[config.mk]
export PLATFORM = ihp-sg13g2
export DESIGN_NAME = pipeline_hazard_ctrl
export DESIGN_NICKNAME = d
export VERILOG_FILES = /design/src/rtl/pipeline_hazard_ctrl.sv
export SDC_FILE = /design/constraint.sdc
export NUM_CORES = 1
export LEC_CHECK = 0
export ABC_AREA = 1
export BUFFER_PORTS_ARGS = -buffer_cell sg13g2_buf_2
export CELL_PAD_IN_SITES_DETAIL_PLACEMENT = 0
export CELL_PAD_IN_SITES_GLOBAL_PLACEMENT = 2
export CORE_MARGIN = 20
export CORE_UTILIZATION = 34
export DETAILED_ROUTE_END_ITERATION = 16
export PLACE_DENSITY_LB_ADDON = 0.1
export SLEW_MARGIN = 20
export SYNTH_ARGS = -nofsm -noshare
export SYNTH_HDL_FRONTEND = slang
export SYNTH_SLANG_ARGS = --single-unit
[constraint.sdc]
create_clock -name clk -period 2.3 [get_ports clk]
set_input_delay 0.23 -clock clk [delete_from_list [all_inputs] [get_ports clk]]
set_output_delay 0.23 -clock clk [all_outputs]
set_load 0.1 [all_outputs]
[src/rtl/pipeline_hazard_ctrl.sv]
// Hazard and sequencing controller for the 24-bit pipeline around execute:
// stage enables, flush/bubble control, operand forwarding and perf counters.
module pipeline_hazard_ctrl #(
    parameter int REG_BITS    = 4,
    parameter int LOAD_LAT    = 1,
    parameter int MEM_TIMEOUT = 64,
    parameter int CNT_WIDTH   = 16
) (
    input  logic                 clk,
    input  logic                 reset,
    input  logic [REG_BITS-1:0]  idRs1,
    input  logic [REG_BITS-1:0]  idRs2,
    input  logic                 idRs1Used,
    input  logic                 idRs2Used,
    input  logic                 exRegWe,
    input  logic                 exWriteRegFromAlu,
    input  logic [REG_BITS-1:0]  exRegToWrite,
    input  logic                 exPcWe,
    input  logic                 memRegWe,
    input  logic [REG_BITS-1:0]  memRegToWrite,
    input  logic                 memBusy,
    output logic                 fetchEn,
    output logic                 decodeEn,
    output logic                 executeEn,
    output logic                 memStageEn,
    output logic                 decodeFlush,
    output logic                 exBubble,
    output logic [1:0]           forwardA,
    output logic [1:0]           forwardB,
    output logic                 memError,
    output logic [CNT_WIDTH-1:0] stallCycles,
    output logic [CNT_WIDTH-1:0] flushCount
);
    localparam int WAIT_W = $clog2(MEM_TIMEOUT + 1);
    localparam logic [WAIT_W-1:0] WAIT_MAX  = WAIT_W'(MEM_TIMEOUT);
    localparam logic [WAIT_W-1:0] WAIT_ONE  = WAIT_W'(1);
    localparam logic [WAIT_W-1:0] WAIT_ZERO = WAIT_W'(0);
    localparam logic [3:0] STALL_INIT = 4'(LOAD_LAT - 1);

    // {fetchEn, decodeEn, executeEn, memStageEn, decodeFlush, exBubble}
    localparam logic [5:0] CTL_RUN    = 6'b111100;
    localparam logic [5:0] CTL_STALL  = 6'b001101;
    localparam logic [5:0] CTL_BRANCH = 6'b111111;
    localparam logic [5:0] CTL_FREEZE = 6'b000000;

    typedef enum logic [1:0] {RUN = 2'd0, LOAD_STALL = 2'd1, MEM_WAIT = 2'd2} state_t;

    state_t              state_r, nextState_s;
    logic [3:0]          stallLeft_r, nextStall_s;
    logic [WAIT_W-1:0]   waitCnt_r, nextWait_s;
    logic [5:0]          ctl_s;
    logic                countFlush_s;
    logic                loadUse_s;
    logic                memError_r;

    function automatic logic [1:0] fwdSel(
        input logic [REG_BITS-1:0] rs,
        input logic                exWe,
        input logic                exAlu,
        input logic [REG_BITS-1:0] exRd,
        input logic                memWe,
        input logic [REG_BITS-1:0] memRd
    );
        if (exWe && exAlu && (exRd == rs)) begin
            return 2'b01;
        end else if (memWe && (memRd == rs)) begin
            return 2'b10;
        end else begin
            return 2'b00;
        end
    endfunction

    function automatic logic [CNT_WIDTH-1:0] satInc(input logic [CNT_WIDTH-1:0] v);
        return (v == {CNT_WIDTH{1'b1}}) ? v : v + CNT_WIDTH'(1);
    endfunction

    assign loadUse_s = exRegWe && !exWriteRegFromAlu &&
                       ((idRs1Used && (idRs1 == exRegToWrite)) ||
                        (idRs2Used && (idRs2 == exRegToWrite)));

    assign {fetchEn, decodeEn, executeEn, memStageEn, decodeFlush, exBubble} = ctl_s;
    assign memError = memError_r;

    // Stage control and next-state decision; a released memory wait applies the RUN rules at once.
    always_comb begin
        ctl_s        = CTL_FREEZE;
        nextState_s  = state_r;
        nextStall_s  = stallLeft_r;
        nextWait_s   = waitCnt_r;
        countFlush_s = 1'b0;
        if (!reset) begin
            nextState_s = RUN;
        end else begin
            case (state_r)
                RUN, MEM_WAIT: begin
                    if (memBusy) begin
                        ctl_s       = CTL_FREEZE;
                        nextState_s = MEM_WAIT;
                        if (state_r == RUN) begin
                            nextWait_s = WAIT_ONE;
                        end else if (waitCnt_r != WAIT_MAX) begin
                            nextWait_s = waitCnt_r + WAIT_ONE;
                        end else begin
                            nextWait_s = waitCnt_r;
                        end
                    end else if (stallLeft_r != 4'd0) begin
                        // A load stall interrupted by memory resumes where it left off.
                        ctl_s       = CTL_STALL;
                        nextWait_s  = WAIT_ZERO;
                        nextStall_s = stallLeft_r - 4'd1;
                        nextState_s = (stallLeft_r == 4'd1) ? RUN : LOAD_STALL;
                    end else if (exPcWe) begin
                        ctl_s        = CTL_BRANCH;
                        countFlush_s = 1'b1;
                        nextWait_s   = WAIT_ZERO;
                        nextState_s  = RUN;
                    end else if (loadUse_s) begin
                        ctl_s      = CTL_STALL;
                        nextWait_s = WAIT_ZERO;
                        if (STALL_INIT != 4'd0) begin
                            nextStall_s = STALL_INIT;
                            nextState_s = LOAD_STALL;
                        end else begin
                            nextState_s = RUN;
                        end
                    end else begin
                        ctl_s       = CTL_RUN;
                        nextWait_s  = WAIT_ZERO;
                        nextState_s = RUN;
                    end
                end
                LOAD_STALL: begin
                    if (memBusy) begin
                        ctl_s       = CTL_FREEZE;
                        nextWait_s  = WAIT_ONE;
                        nextState_s = MEM_WAIT;
                    end else begin
                        ctl_s       = CTL_STALL;
                        nextStall_s = stallLeft_r - 4'd1;
                        nextState_s = (stallLeft_r == 4'd1) ? RUN : LOAD_STALL;
                    end
                end
                default: begin
                    ctl_s       = CTL_FREEZE;
                    nextStall_s = 4'd0;
                    nextWait_s  = WAIT_ZERO;
                    nextState_s = RUN;
                end
            endcase
        end
    end

    // Operand forwarding selects; execute results win over memory-stage results.
    always_comb begin
        forwardA = 2'b00;
        forwardB = 2'b00;
        if (reset) begin
            forwardA = fwdSel(idRs1, exRegWe, exWriteRegFromAlu, exRegToWrite, memRegWe, memRegToWrite);
            forwardB = fwdSel(idRs2, exRegWe, exWriteRegFromAlu, exRegToWrite, memRegWe, memRegToWrite);
        end else begin
            forwardA = 2'b00;
            forwardB = 2'b00;
        end
    end

    // State, stall/wait counters, sticky timeout flag and saturating perf counters.
    always_ff @(posedge clk or negedge reset) begin
        if (!reset) begin
            state_r     <= RUN;
            stallLeft_r <= 4'd0;
            waitCnt_r   <= WAIT_ZERO;
            memError_r  <= 1'b0;
            stallCycles <= {CNT_WIDTH{1'b0}};
            flushCount  <= {CNT_WIDTH{1'b0}};
        end else begin
            state_r     <= nextState_s;
            stallLeft_r <= nextStall_s;
            waitCnt_r   <= nextWait_s;
            if (memBusy && (nextWait_s == WAIT_MAX)) begin
                memError_r <= 1'b1;
            end
            if (!fetchEn) begin
                stallCycles <= satInc(stallCycles);
            end
            if (countFlush_s) begin
                flushCount <= satInc(flushCount);
            end
        end
    end
endmodule
==> key figures, run 1 <==
Final layout
  – Syn-to-layout area delta: 16.5%
  – Diodes inserted: 0
  – Commonest non-fill, non-tap cells in the layout: 70 x nand2_1, 70 x buf_2, 48 x inv_1
  – Filler cells: 949
  – Design area: 0.00583 mm2
  – Share of layout cells above drive strength 1: 22.4%
  – Final #Nets: 472

Timing
  – Worst rel slew slack: 83.7%
  – Max Fclk: 0.501 GHz
  – Final worst path period need: 2000 ps
  – # setup viols final: 0
  – Min Hold Slack: 198 ps
  – Tcrit/Tclk final: 86.9%
  – Slew at the pin closest to its max-slew limit: 408 ps
  – Final Skew: 5.15 ps
  – Slew Viols, Final: 0
  – Final WS setup: 302 ps
  – Max-fanout violation count: 0
  – Final Hold Vio Count: 0
  – Fin Setup TNS: 0 ps
  – RSZ-0062 raised after global routing: no

Floorplan
  – Die Y: 161 um
  – Initial Util: 35.3%
  – Core area: 0.0142 mm2
  – Io pins: 68
  – TAP cells: 0
  – Die width: 161 um
  – Die area: 0.0260 mm2
  – Row count: 31

Place
  – DP HPWL: 7640 um
  – Placement Cell Area: 0.00567 mm2
  – I/O Buffers: 67
  – Gpl congestion: 0.530
  – Post-Place Setup Slack: 286 ps

Clock tree
  – # resized after CTS: 0
  – CTS hold repair buffers: 0
  – Num CTS Buffers: 9
  – CTS tree: done
  – Clock Sink Count: 46
  – H-tree levels: 3
  – Clk Latency, worst-skew pair: 230 ps
  – Max Root-Sink Buffers: 2
  – Root Driver: buf_4
  – CTS clk-pin slew, worst paths: 50 ps

Power
  – Pleak: 0.534 uW
  – VDD IR max: 7.48 mV
  – Power density cells: 409 mW/mm2

Routing
  – Routed wire length per instance: 21.7 um
  – Metal3 WL: 4520 um
  – Antenna-violating nets left: 0
  – Pre-antenna DRT Iters: 4
  – Initial DRC Count: 107
  – DRC errors left: 0
  – WL final: 9680 um
  – Detailed-route via count: 2421
  – Top sig layer: Metal4
  – Vias per cell: 5.42
  – Metal4 wire len: 6 um
  – WL Metal2: 5160 um

Critical path
  – Crit path DAT: 2120 ps
  – Startpoint Class: flop
  – Kind of end point of the critical path: flop
  – CP Class: reg -> reg
  – Critical Path RT: 2420 ps
  – CP max FO: 8

Logic synthesis
  – Post-synthesis sequential area ratio: 45.1%
  – Post-synthesis cell count: 355
  – Unique masters post-synth: 22
  – Cell Area, Synth: 0.00500 mm2
  – Avg Inst Size Synth: 14.1 um2
  – Yosys reg bits: 46
  – YS warnings: 1
  – Syn Nets: 380

Run
  – Max-Cap Viols: 0

Outcome
  – Status: complete, no violations

GRT
  – Number of global-route vias before repair: 2486
  – Initial antenna violation count: 0
  – GR Util All Layers: 5.25%
  – Largest net degree at the start of global routing: 9
  – Grt ovf: 0
  – First-pass GRT wire length: 15600 um

Min path
  – Worst Hold Class: in -> reg
## cell usage after synthesis
library cell	count	area, um2
xnor2_1	16	232
buf_1	4	29.0
a21o_1	1	12.7
o21ai_1	16	145
nand3b_1	1	12.7
nor3_2	6	98.0
nand2_2	14	152
a21oi_1	17	154
nand4_1	3	32.7
inv_1	46	250
nor2b_1	10	90.7
nand2b_1	5	45.4
nor2_1	24	174
xor2_1	14	203
nand3_1	44	399
buf_8	2	47.2
dfrbpq_1	46	2250
nor3_1	6	54.4
buf_2	2	18.1
nor4_1	7	76.2
a22oi_1	1	10.8
nand2_1	70	508
## path summary, 6_finish.rpt
| path | from | end | slack, ps | depth (start not counted) |
|---|---|---|---|---|
| max | flushCount[0]$_DFFE_PN0P_ | flushCount[3]$_DFFE_PN0P_ | 300 | 12 |
| min | memBusy | state_r[1]$_DFF_PN0_ | 200 | 3 |
| max reg2reg | flushCount[0]$_DFFE_PN0P_ | flushCount[3]$_DFFE_PN0P_ | 300 | 12 |
| min reg2reg | stallCycles[8]$_DFFE_PN0P_ | stallCycles[8]$_DFFE_PN0P_ | 300 | 2 |
| max in group asynchronous | reset | flushCount[7]$_DFFE_PN0P_ | 1330 | 4 |
| min in group asynchronous | reset | state_r[1]$_DFF_PN0_ | 220 | 1 |
## repair_timing
action,in CTS,in global routing
endpoints found under the hold margin,0,0
setup buffers,0,2
setup endpoints to repair,0,10
## layer usage
| layer | up-vias | GRT usage (%) |
|---|---|---|
| Metal5 | - | 0 |
| Metal4 | 0 | 0 |
| Metal3 | 4 | 8.60 |
| Metal2 | 1054 | 12.9 |
| Metal1 | 1363 | - |
## per-stage QoR
step                      power [uW]  utilization (%)  std cells
final                           2380             41.1        447
after global routing            2490             41.1        447
after CTS                       2410             41.0        445
after detailed placement        2070             40.0        434
after global placement          2080             40.0        434
after floorplan                 1910                -        355
## registers in the layout, summed over array words and instances, names as in the netlist
name,count
stallLeft_r,4
waitCnt_r,7
memError,1
state_r,2
flushCount,16
stallCycles,16
## critical path, stage by stage, from the launching register on
cell	delay, ps
dfrbpq_1	240
nand2_2	100
nor3_2	150
nand4_1	150
buf_2	110
nor3_2	130
nand3_1	210
nor3_2	210
nand3_1	160
nand2_2	140
buf_2	180
nand2_1	70
nand2_1	40
## cell families (layout without fill, tap and decap cells)
family / count (synthesis) / count (layout) / synth area share, %
buffers and inverters: 54 / 146 / 6.89
and+or+nand+nor: 190 / 190 / 32.9
AOI/OAI and AO/OA: 35 / 35 / 6.46
xor gates and xnor gates: 30 / 30 / 8.71
DFF: 46 / 46 / 45.1
## area by class of cell
class	instances	area (um2)	share of cell area [%]
inverters	46	250	4.30
clock buffers	9	131	2.24
repair buffers	89	773	13.3
flip-flops and latches	46	2250	38.7
multi-input cells	255	2410	41.3
clock inverters	2	10.9	0.187
## power breakdown
part	switching, uW	total, uW	internal (uW)
logic	515	710	195
registers	88.7	1340	1250
clock network	182	329	147
total	786	2380	1600
Note: power is estimated with default switching activity, not from simulation.
==> run 2: changes to the inputs <==
- CELL_PAD_IN_SITES_DETAIL_PLACEMENT: 0 -> 1
- CORE_ASPECT_RATIO: unset -> 1.25
==> key figures, run 2 (synthesis results as in run 1) <==
Outcome
  – Status: complete, no violations

Place
  – Gpl congestion: 0.533 (+0.62%)
  – Placement Cell Area: 0.00567 mm2 (about the same)
  – I/O Buffers: 67 (unchanged)
  – DP HPWL: 8700 um (+14%)

GRT
  – Initial antenna violation count: 0 (unchanged)
  – First-pass GRT wire length: 17200 um (+10%)
  – Largest net degree at the start of global routing: 9 (unchanged)
  – Grt ovf: 0 (unchanged)
  – GR Util All Layers: 5.81% (+0.57 points)
  – Number of global-route vias before repair: 2666 (+7.2%)

Clock tree
  – Post-CTS Setup Inserts: 0 (unchanged)
  – Root Driver: buf_4
  – Num CTS Buffers: 9 (unchanged)
  – Clock Sink Count: 46 (unchanged)
  – CTS clk-pin slew, worst paths: 50 ps (about the same)
  – H-tree levels: 3 (unchanged)
  – CTS hold repair buffers: 0 (unchanged)
  – # resized after CTS: 0 (unchanged)
  – CTS tree: done
  – Max Root-Sink Buffers: 2 (unchanged)
  – Clk Latency, worst-skew pair: 230 ps (about the same)

Critical path
  – Register-to-register setup slack: 260 ps (-50 ps)
  – Reg2reg end: flushCount[11]$_DFFE_PN0P_
  – Critical Path RT: 2410 ps (about the same)
  – Startpoint Class: flop
  – Crit path DAT: 2160 ps (+40 ps)
  – R2r startpoint: flushCount[0]$_DFFE_PN0P_
  – CP Class: reg -> reg
  – Kind of end point of the critical path: flop
  – Reg2reg path depth: 12 (unchanged)
  – CP max FO: 8 (unchanged)

Floorplan
  – Io pins: 68 (unchanged)
  – Initial Util: 35.0% (-0.28 points)
  – Die width: 148 um (-7.9%)
  – Die Y: 176 um (+8.9%)
  – TAP cells: 0 (unchanged)
  – Die area: 0.0261 mm2 (+0.23%)
  – Core area: 0.0143 mm2 (+0.81%)
  – Row count: 35 (+13%)

Timing
  – # setup viols final: 0 (unchanged)
  – Max-fanout violation count: 0 (unchanged)
  – Final Hold Vio Count: 0 (unchanged)
  – Max Fclk: 0.489 GHz (-2.2%)
  – Tcrit/Tclk final: 88.9% (+2.0 points)
  – Worst rel slew slack: 82.9% (-0.86 points)
  – Fin Setup TNS: 0 ps (unchanged)
  – Slew Viols, Final: 0 (unchanged)
  – Final Skew: 5.34 ps (+0.187 ps)
  – Final worst path period need: 2040 ps (+45.7 ps)
  – Slew at the pin closest to its max-slew limit: 430 ps (+21.7 ps)
  – RSZ-0062 raised after global routing: no

Final layout
  – Syn-to-layout area delta: 16.5% (about the same)
  – Share of layout cells above drive strength 1: 22.1% (-0.22 points)
  – Diodes inserted: 0 (unchanged)
  – Final #Nets: 472 (unchanged)
  – Commonest non-fill, non-tap cells in the layout: 70 x nand2_1, 69 x buf_2, 48 x inv_1
  – Design area: 0.00583 mm2 (about the same)
  – Most common cell after layout, fill and taps aside: nand2_1
  – Biggest regs: flushCount: 16 flops, stallCycles: 16 flops, waitCnt_r: 7 flops

Routing
  – Detailed-route via count: 2461 (+1.7%)
  – Metal3 WL: 4560 um (+0.89%)
  – WL Metal2: 6200 um (+20%)
  – Vias per cell: 5.51 (+1.7%)
  – Antenna-violating nets left: 0 (unchanged)
  – Pre-antenna DRT Iters: 5 (+1)
  – Metal4 wire len: 57 um (+850%)
  – WL final: 10800 um (+12%)
  – Routed wire length per instance: 24.2 um (+12%)
  – DRC errors left: 0 (unchanged)
  – Initial DRC Count: 75 (-30%)

Min path
  – Hold Path Origin: memBusy
  – Hold Crit Depth: 3 (unchanged)
  – Worst Hold Class: in -> reg
  – End of the worst hold path: state_r[1]$_DFF_PN0_

Power
  – Pleak: 0.511 uW (-4.3%)
  – VDD IR max: 4.08 mV (-45%)
  – Power density cells: 412 mW/mm2 (+0.77%)

Run
  – Max-Cap Viols: 0 (unchanged)
run 2: changes by cell type in the layout (fill, tap and decap cells not counted):
cell	previous run	this run
buf_2	70	69
buf_1	19	20
run 2: layout make-up:
class / count / area [um2]
Clock buffer: 9 / 131
Clock inverter: 2 / 10.9
Fill cell: 1048 / 8460
Inverter: 46 / 250
Multi-Input combinational cell: 255 / 2410
Sequential cell: 46 / 2250
Timing Repair Buffer: 89 / 771
run 2: per-stage QoR:
step | hold WS, ps | utilization [%] | total power [uW] | setup WS [ps] | cells
2_1_floorplan | 289 | - | 1910 | 181 | 355
4_1_cts | 188 | 40.7 | 2430 | 164 | 445
3_3_place_gp | 275 | 39.7 | 2080 | 217 | 434
3_5_place_dp | 275 | 39.7 | 2100 | 175 | 434
5_1_grt | 181 | 40.8 | 2510 | 2.17 | 447
6_report | 202 | 40.8 | 2400 | 256 | 447
run 2: critical path: stages, from the launching register on:
cell and delay [ps]:
dfrbpq_1 240, nand2_2 100, nor3_2 170, nand4_1 150, buf_2 110, nor3_2 130, nand3_1 220, nor3_2 200
nand3_1 150, buf_1 150, buf_1 180, nand3_1 70, nand2_1 60
run 2: how the worst max path moves through the flow:
stage,endpoint,from,depth (start not counted)
detailed placement,flushCount[11]$_DFFE_PN0P_,flushCount[0]$_DFFE_PN0P_,11
global route,flushCount[2]$_DFFE_PN0P_,flushCount[0]$_DFFE_PN0P_,12
floorplan,flushCount[4]$_DFFE_PN0P_,flushCount[0]$_DFFE_PN0P_,11
finish,flushCount[11]$_DFFE_PN0P_,flushCount[0]$_DFFE_PN0P_,12
global placement,flushCount[10]$_DFFE_PN0P_,flushCount[0]$_DFFE_PN0P_,11
CTS,flushCount[11]$_DFFE_PN0P_,flushCount[0]$_DFFE_PN0P_,11
run 2: metal layers:
layer,vias to the layer above,global-route usage [%],part of all wire [%]
Metal5,-,0,0
Metal4,0,0,0.53
Metal3,17,8.74,42
Metal2,1079,15.3,57
Metal1,1365,-,-
run 2: power breakdown:
part	switching (uW)	internal (uW)
Combinational	529	195
Sequential	91.5	1250
Clock	182	147
Total	803	1600
==> run 3: changes to the inputs <==
- CORE_UTILIZATION: 34 -> 30
==> key figures, run 3 (synthesis results as in run 1) <==
Floorplan
  – Die area: 0.0287 mm2 (+9.9%)
  – Die width: 155 um (+4.7%)
  – Io pins: 68 (unchanged)
  – Initial Util: 31.0% (-4.0 points)
  – Die Y: 184 um (+5.0%)
  – TAP cells: 0 (unchanged)
  – Row count: 37 (+5.7%)
  – Core area: 0.0161 mm2 (+13%)

GRT
  – Number of global-route vias before repair: 2719 (+2.0%)
  – First-pass GRT wire length: 17600 um (+2.3%)
  – Largest net degree at the start of global routing: 9 (unchanged)
  – GR Util All Layers: 5.39% (-0.42 points)
  – Grt ovf: 0 (unchanged)
  – Initial antenna violation count: 0 (unchanged)

Clock tree
  – Max Root-Sink Buffers: 2 (unchanged)
  – Root Driver: buf_8
  – CTS clk-pin slew, worst paths: 30 ps (-20 ps)
  – Num CTS Buffers: 9 (unchanged)
  – CTS hold repair buffers: 0 (unchanged)
  – CTS tree: done
  – H-tree levels: 3 (unchanged)
  – Clk Latency, worst-skew pair: 170 ps (-60 ps)
  – Clock Sink Count: 46 (unchanged)

Timing
  – Final Skew: 2.75 ps (-2.59 ps)
  – Fin Setup TNS: 0 ps (unchanged)
  – Slew Viols, Final: 0 (unchanged)
  – # setup viols final: 0 (unchanged)
  – Tcrit/Tclk final: 86.3% (-2.6 points)
  – Max-fanout violation count: 0 (unchanged)
  – Final WS setup: 315 ps (+59.0 ps)
  – Final worst path period need: 1980 ps (-59.0 ps)
  – RSZ-0062 raised after global routing: no
  – Slew at the pin closest to its max-slew limit: 466 ps (+36.5 ps)
  – Final Hold Vio Count: 0 (unchanged)
  – Max Fclk: 0.504 GHz (+3.0%)
  – Worst rel slew slack: 81.4% (-1.5 points)

Outcome
  – Status: complete, no violations

Min path
  – Worst Hold Class: in -> reg
  – Hold Path Origin: memBusy

Routing
  – Initial DRC Count: 78 (+4.0%)
  – Routed wire length per instance: 24.7 um (+2.0%)
  – Vias per cell: 5.56 (+1.1%)
  – Antenna-violating nets left: 0 (unchanged)
  – Metal4 wire len: 34 um (-40%)
  – DRC errors left: 0 (unchanged)
  – WL Metal2: 6420 um (+3.6%)
  – WL final: 11100 um (+2.4%)
  – Metal3 WL: 4620 um (+1.4%)
  – Detailed-route via count: 2498 (+1.5%)
  – Pre-antenna DRT Iters: 4 (-1)

Final layout
  – Biggest regs: flushCount: 16 flops, stallCycles: 16 flops, waitCnt_r: 7 flops
  – Share of layout cells above drive strength 1: 22.5% (+0.35 points)
  – Final #Nets: 474 (+0.42%)
  – Final Core Density: 37.5% (-3.3 points)
  – Most common cell after layout, fill and taps aside: nand2_1
  – Syn-to-layout area delta: 20.7%
  – Diodes inserted: 0 (unchanged)
  – Post-Layout Cell Count: 449 (+0.45%)
  – Commonest non-fill, non-tap cells in the layout: 70 x nand2_1, 68 x buf_2, 48 x inv_1

Critical path
  – Crit path launch: flushCount[0]$_DFFE_PN0P_
  – CP max FO: 8 (unchanged)
  – Kind of end point of the critical path: flop
  – CP Class: reg -> reg
  – Critical Path RT: 2360 ps (-50 ps)
  – R2r startpoint: flushCount[0]$_DFFE_PN0P_
  – Startpoint Class: flop
  – Crit path DAT: 2040 ps (-120 ps)

Place
  – I/O Buffers: 67 (unchanged)
  – DP HPWL: 9070 um (+4.2%)
  – Post-Place Setup Slack: 249 ps (+74.2 ps)
  – DP Cell Count: 435 (+0.23%)
  – Gpl congestion: 0.525 (-1.5%)

Power
  – Pleak: 0.618 uW (+21%)
  – VDD IR max: 3.92 mV (-4.0%)
  – Power density cells: 425 mW/mm2 (+3.1%)

Run
  – Max-Cap Viols: 0 (unchanged)
-- run 3: cell type report --
class	count	area [um2]
Clock inverter	2	10.9
Clock buffer	9	212
Multi-Input combinational cell	255	2410
Inverter	46	250
Fill cell	1201	10100
Timing Repair Buffer	91	898
Sequential cell	46	2250
-- run 3: worst max-delay path, cell delays in order, from the launching register on --
cell and delay (ps):
dfrbpq_1 230, nand2_2 100, nor3_2 160, nand4_1 150, buf_2 110, nor3_2 130
nand3_1 210, nor3_2 210, nand3_1 150, buf_1 150, buf_1 160, nand3_1 60
nand2_1 60
-- run 3: through the flow --
stage | hold WS [ps] | power (uW) | instance area, um2
6_report | 268 | 2560 | 6030
2_1_floorplan | 289 | 1910 | 5010
5_1_grt | 278 | 2690 | 6030
4_1_cts | 264 | 2600 | 6010
3_5_place_dp | 277 | 2100 | 5790
3_3_place_gp | 279 | 2090 | 5790
-- run 3: repair_timing --
| action | 4_1_cts | 5_1_grt |
|---|---|---|
| gates resized for setup | 0 | 0 |
| endpoints found under the setup margin | 0 | 10 |
| hold endpoints to repair | 0 | 0 |
| setup buffers | 0 | 3 |
-- run 3: worst paths after layout --
kind / to / cells past startpoint / slack, ps
setup / recovery: flushCount[9]$_DFFE_PN0P_ / 12 / 320
hold / removal: state_r[1]$_DFF_PN0_ / 3 / 270
setup reg to reg: flushCount[9]$_DFFE_PN0P_ / 12 / 320
hold reg to reg: memError$_DFFE_PN0P_ / 1 / 280
max in group asynchronous: flushCount[12]$_DFFE_PN0P_ / 4 / 1210
min in group asynchronous: state_r[0]$_DFF_PN0_ / 1 / 330
-- run 3: per-layer routing --
layer / track usage (%) / share of wire [%] / vias to the layer above
Metal5: 0 / 0 / -
Metal4: 0 / 0.31 / 0
Metal3: 8.09 / 42 / 8
Metal2: 14.2 / 58 / 1126
Metal1: - / - / 1364
-- run 3: report_power, final --
part	switching, uW	internal (uW)	total, uW
Sequential	90.4	1260	1350
Combinational	520	202	722
Clock	201	290	491
Total	811	1750	2560
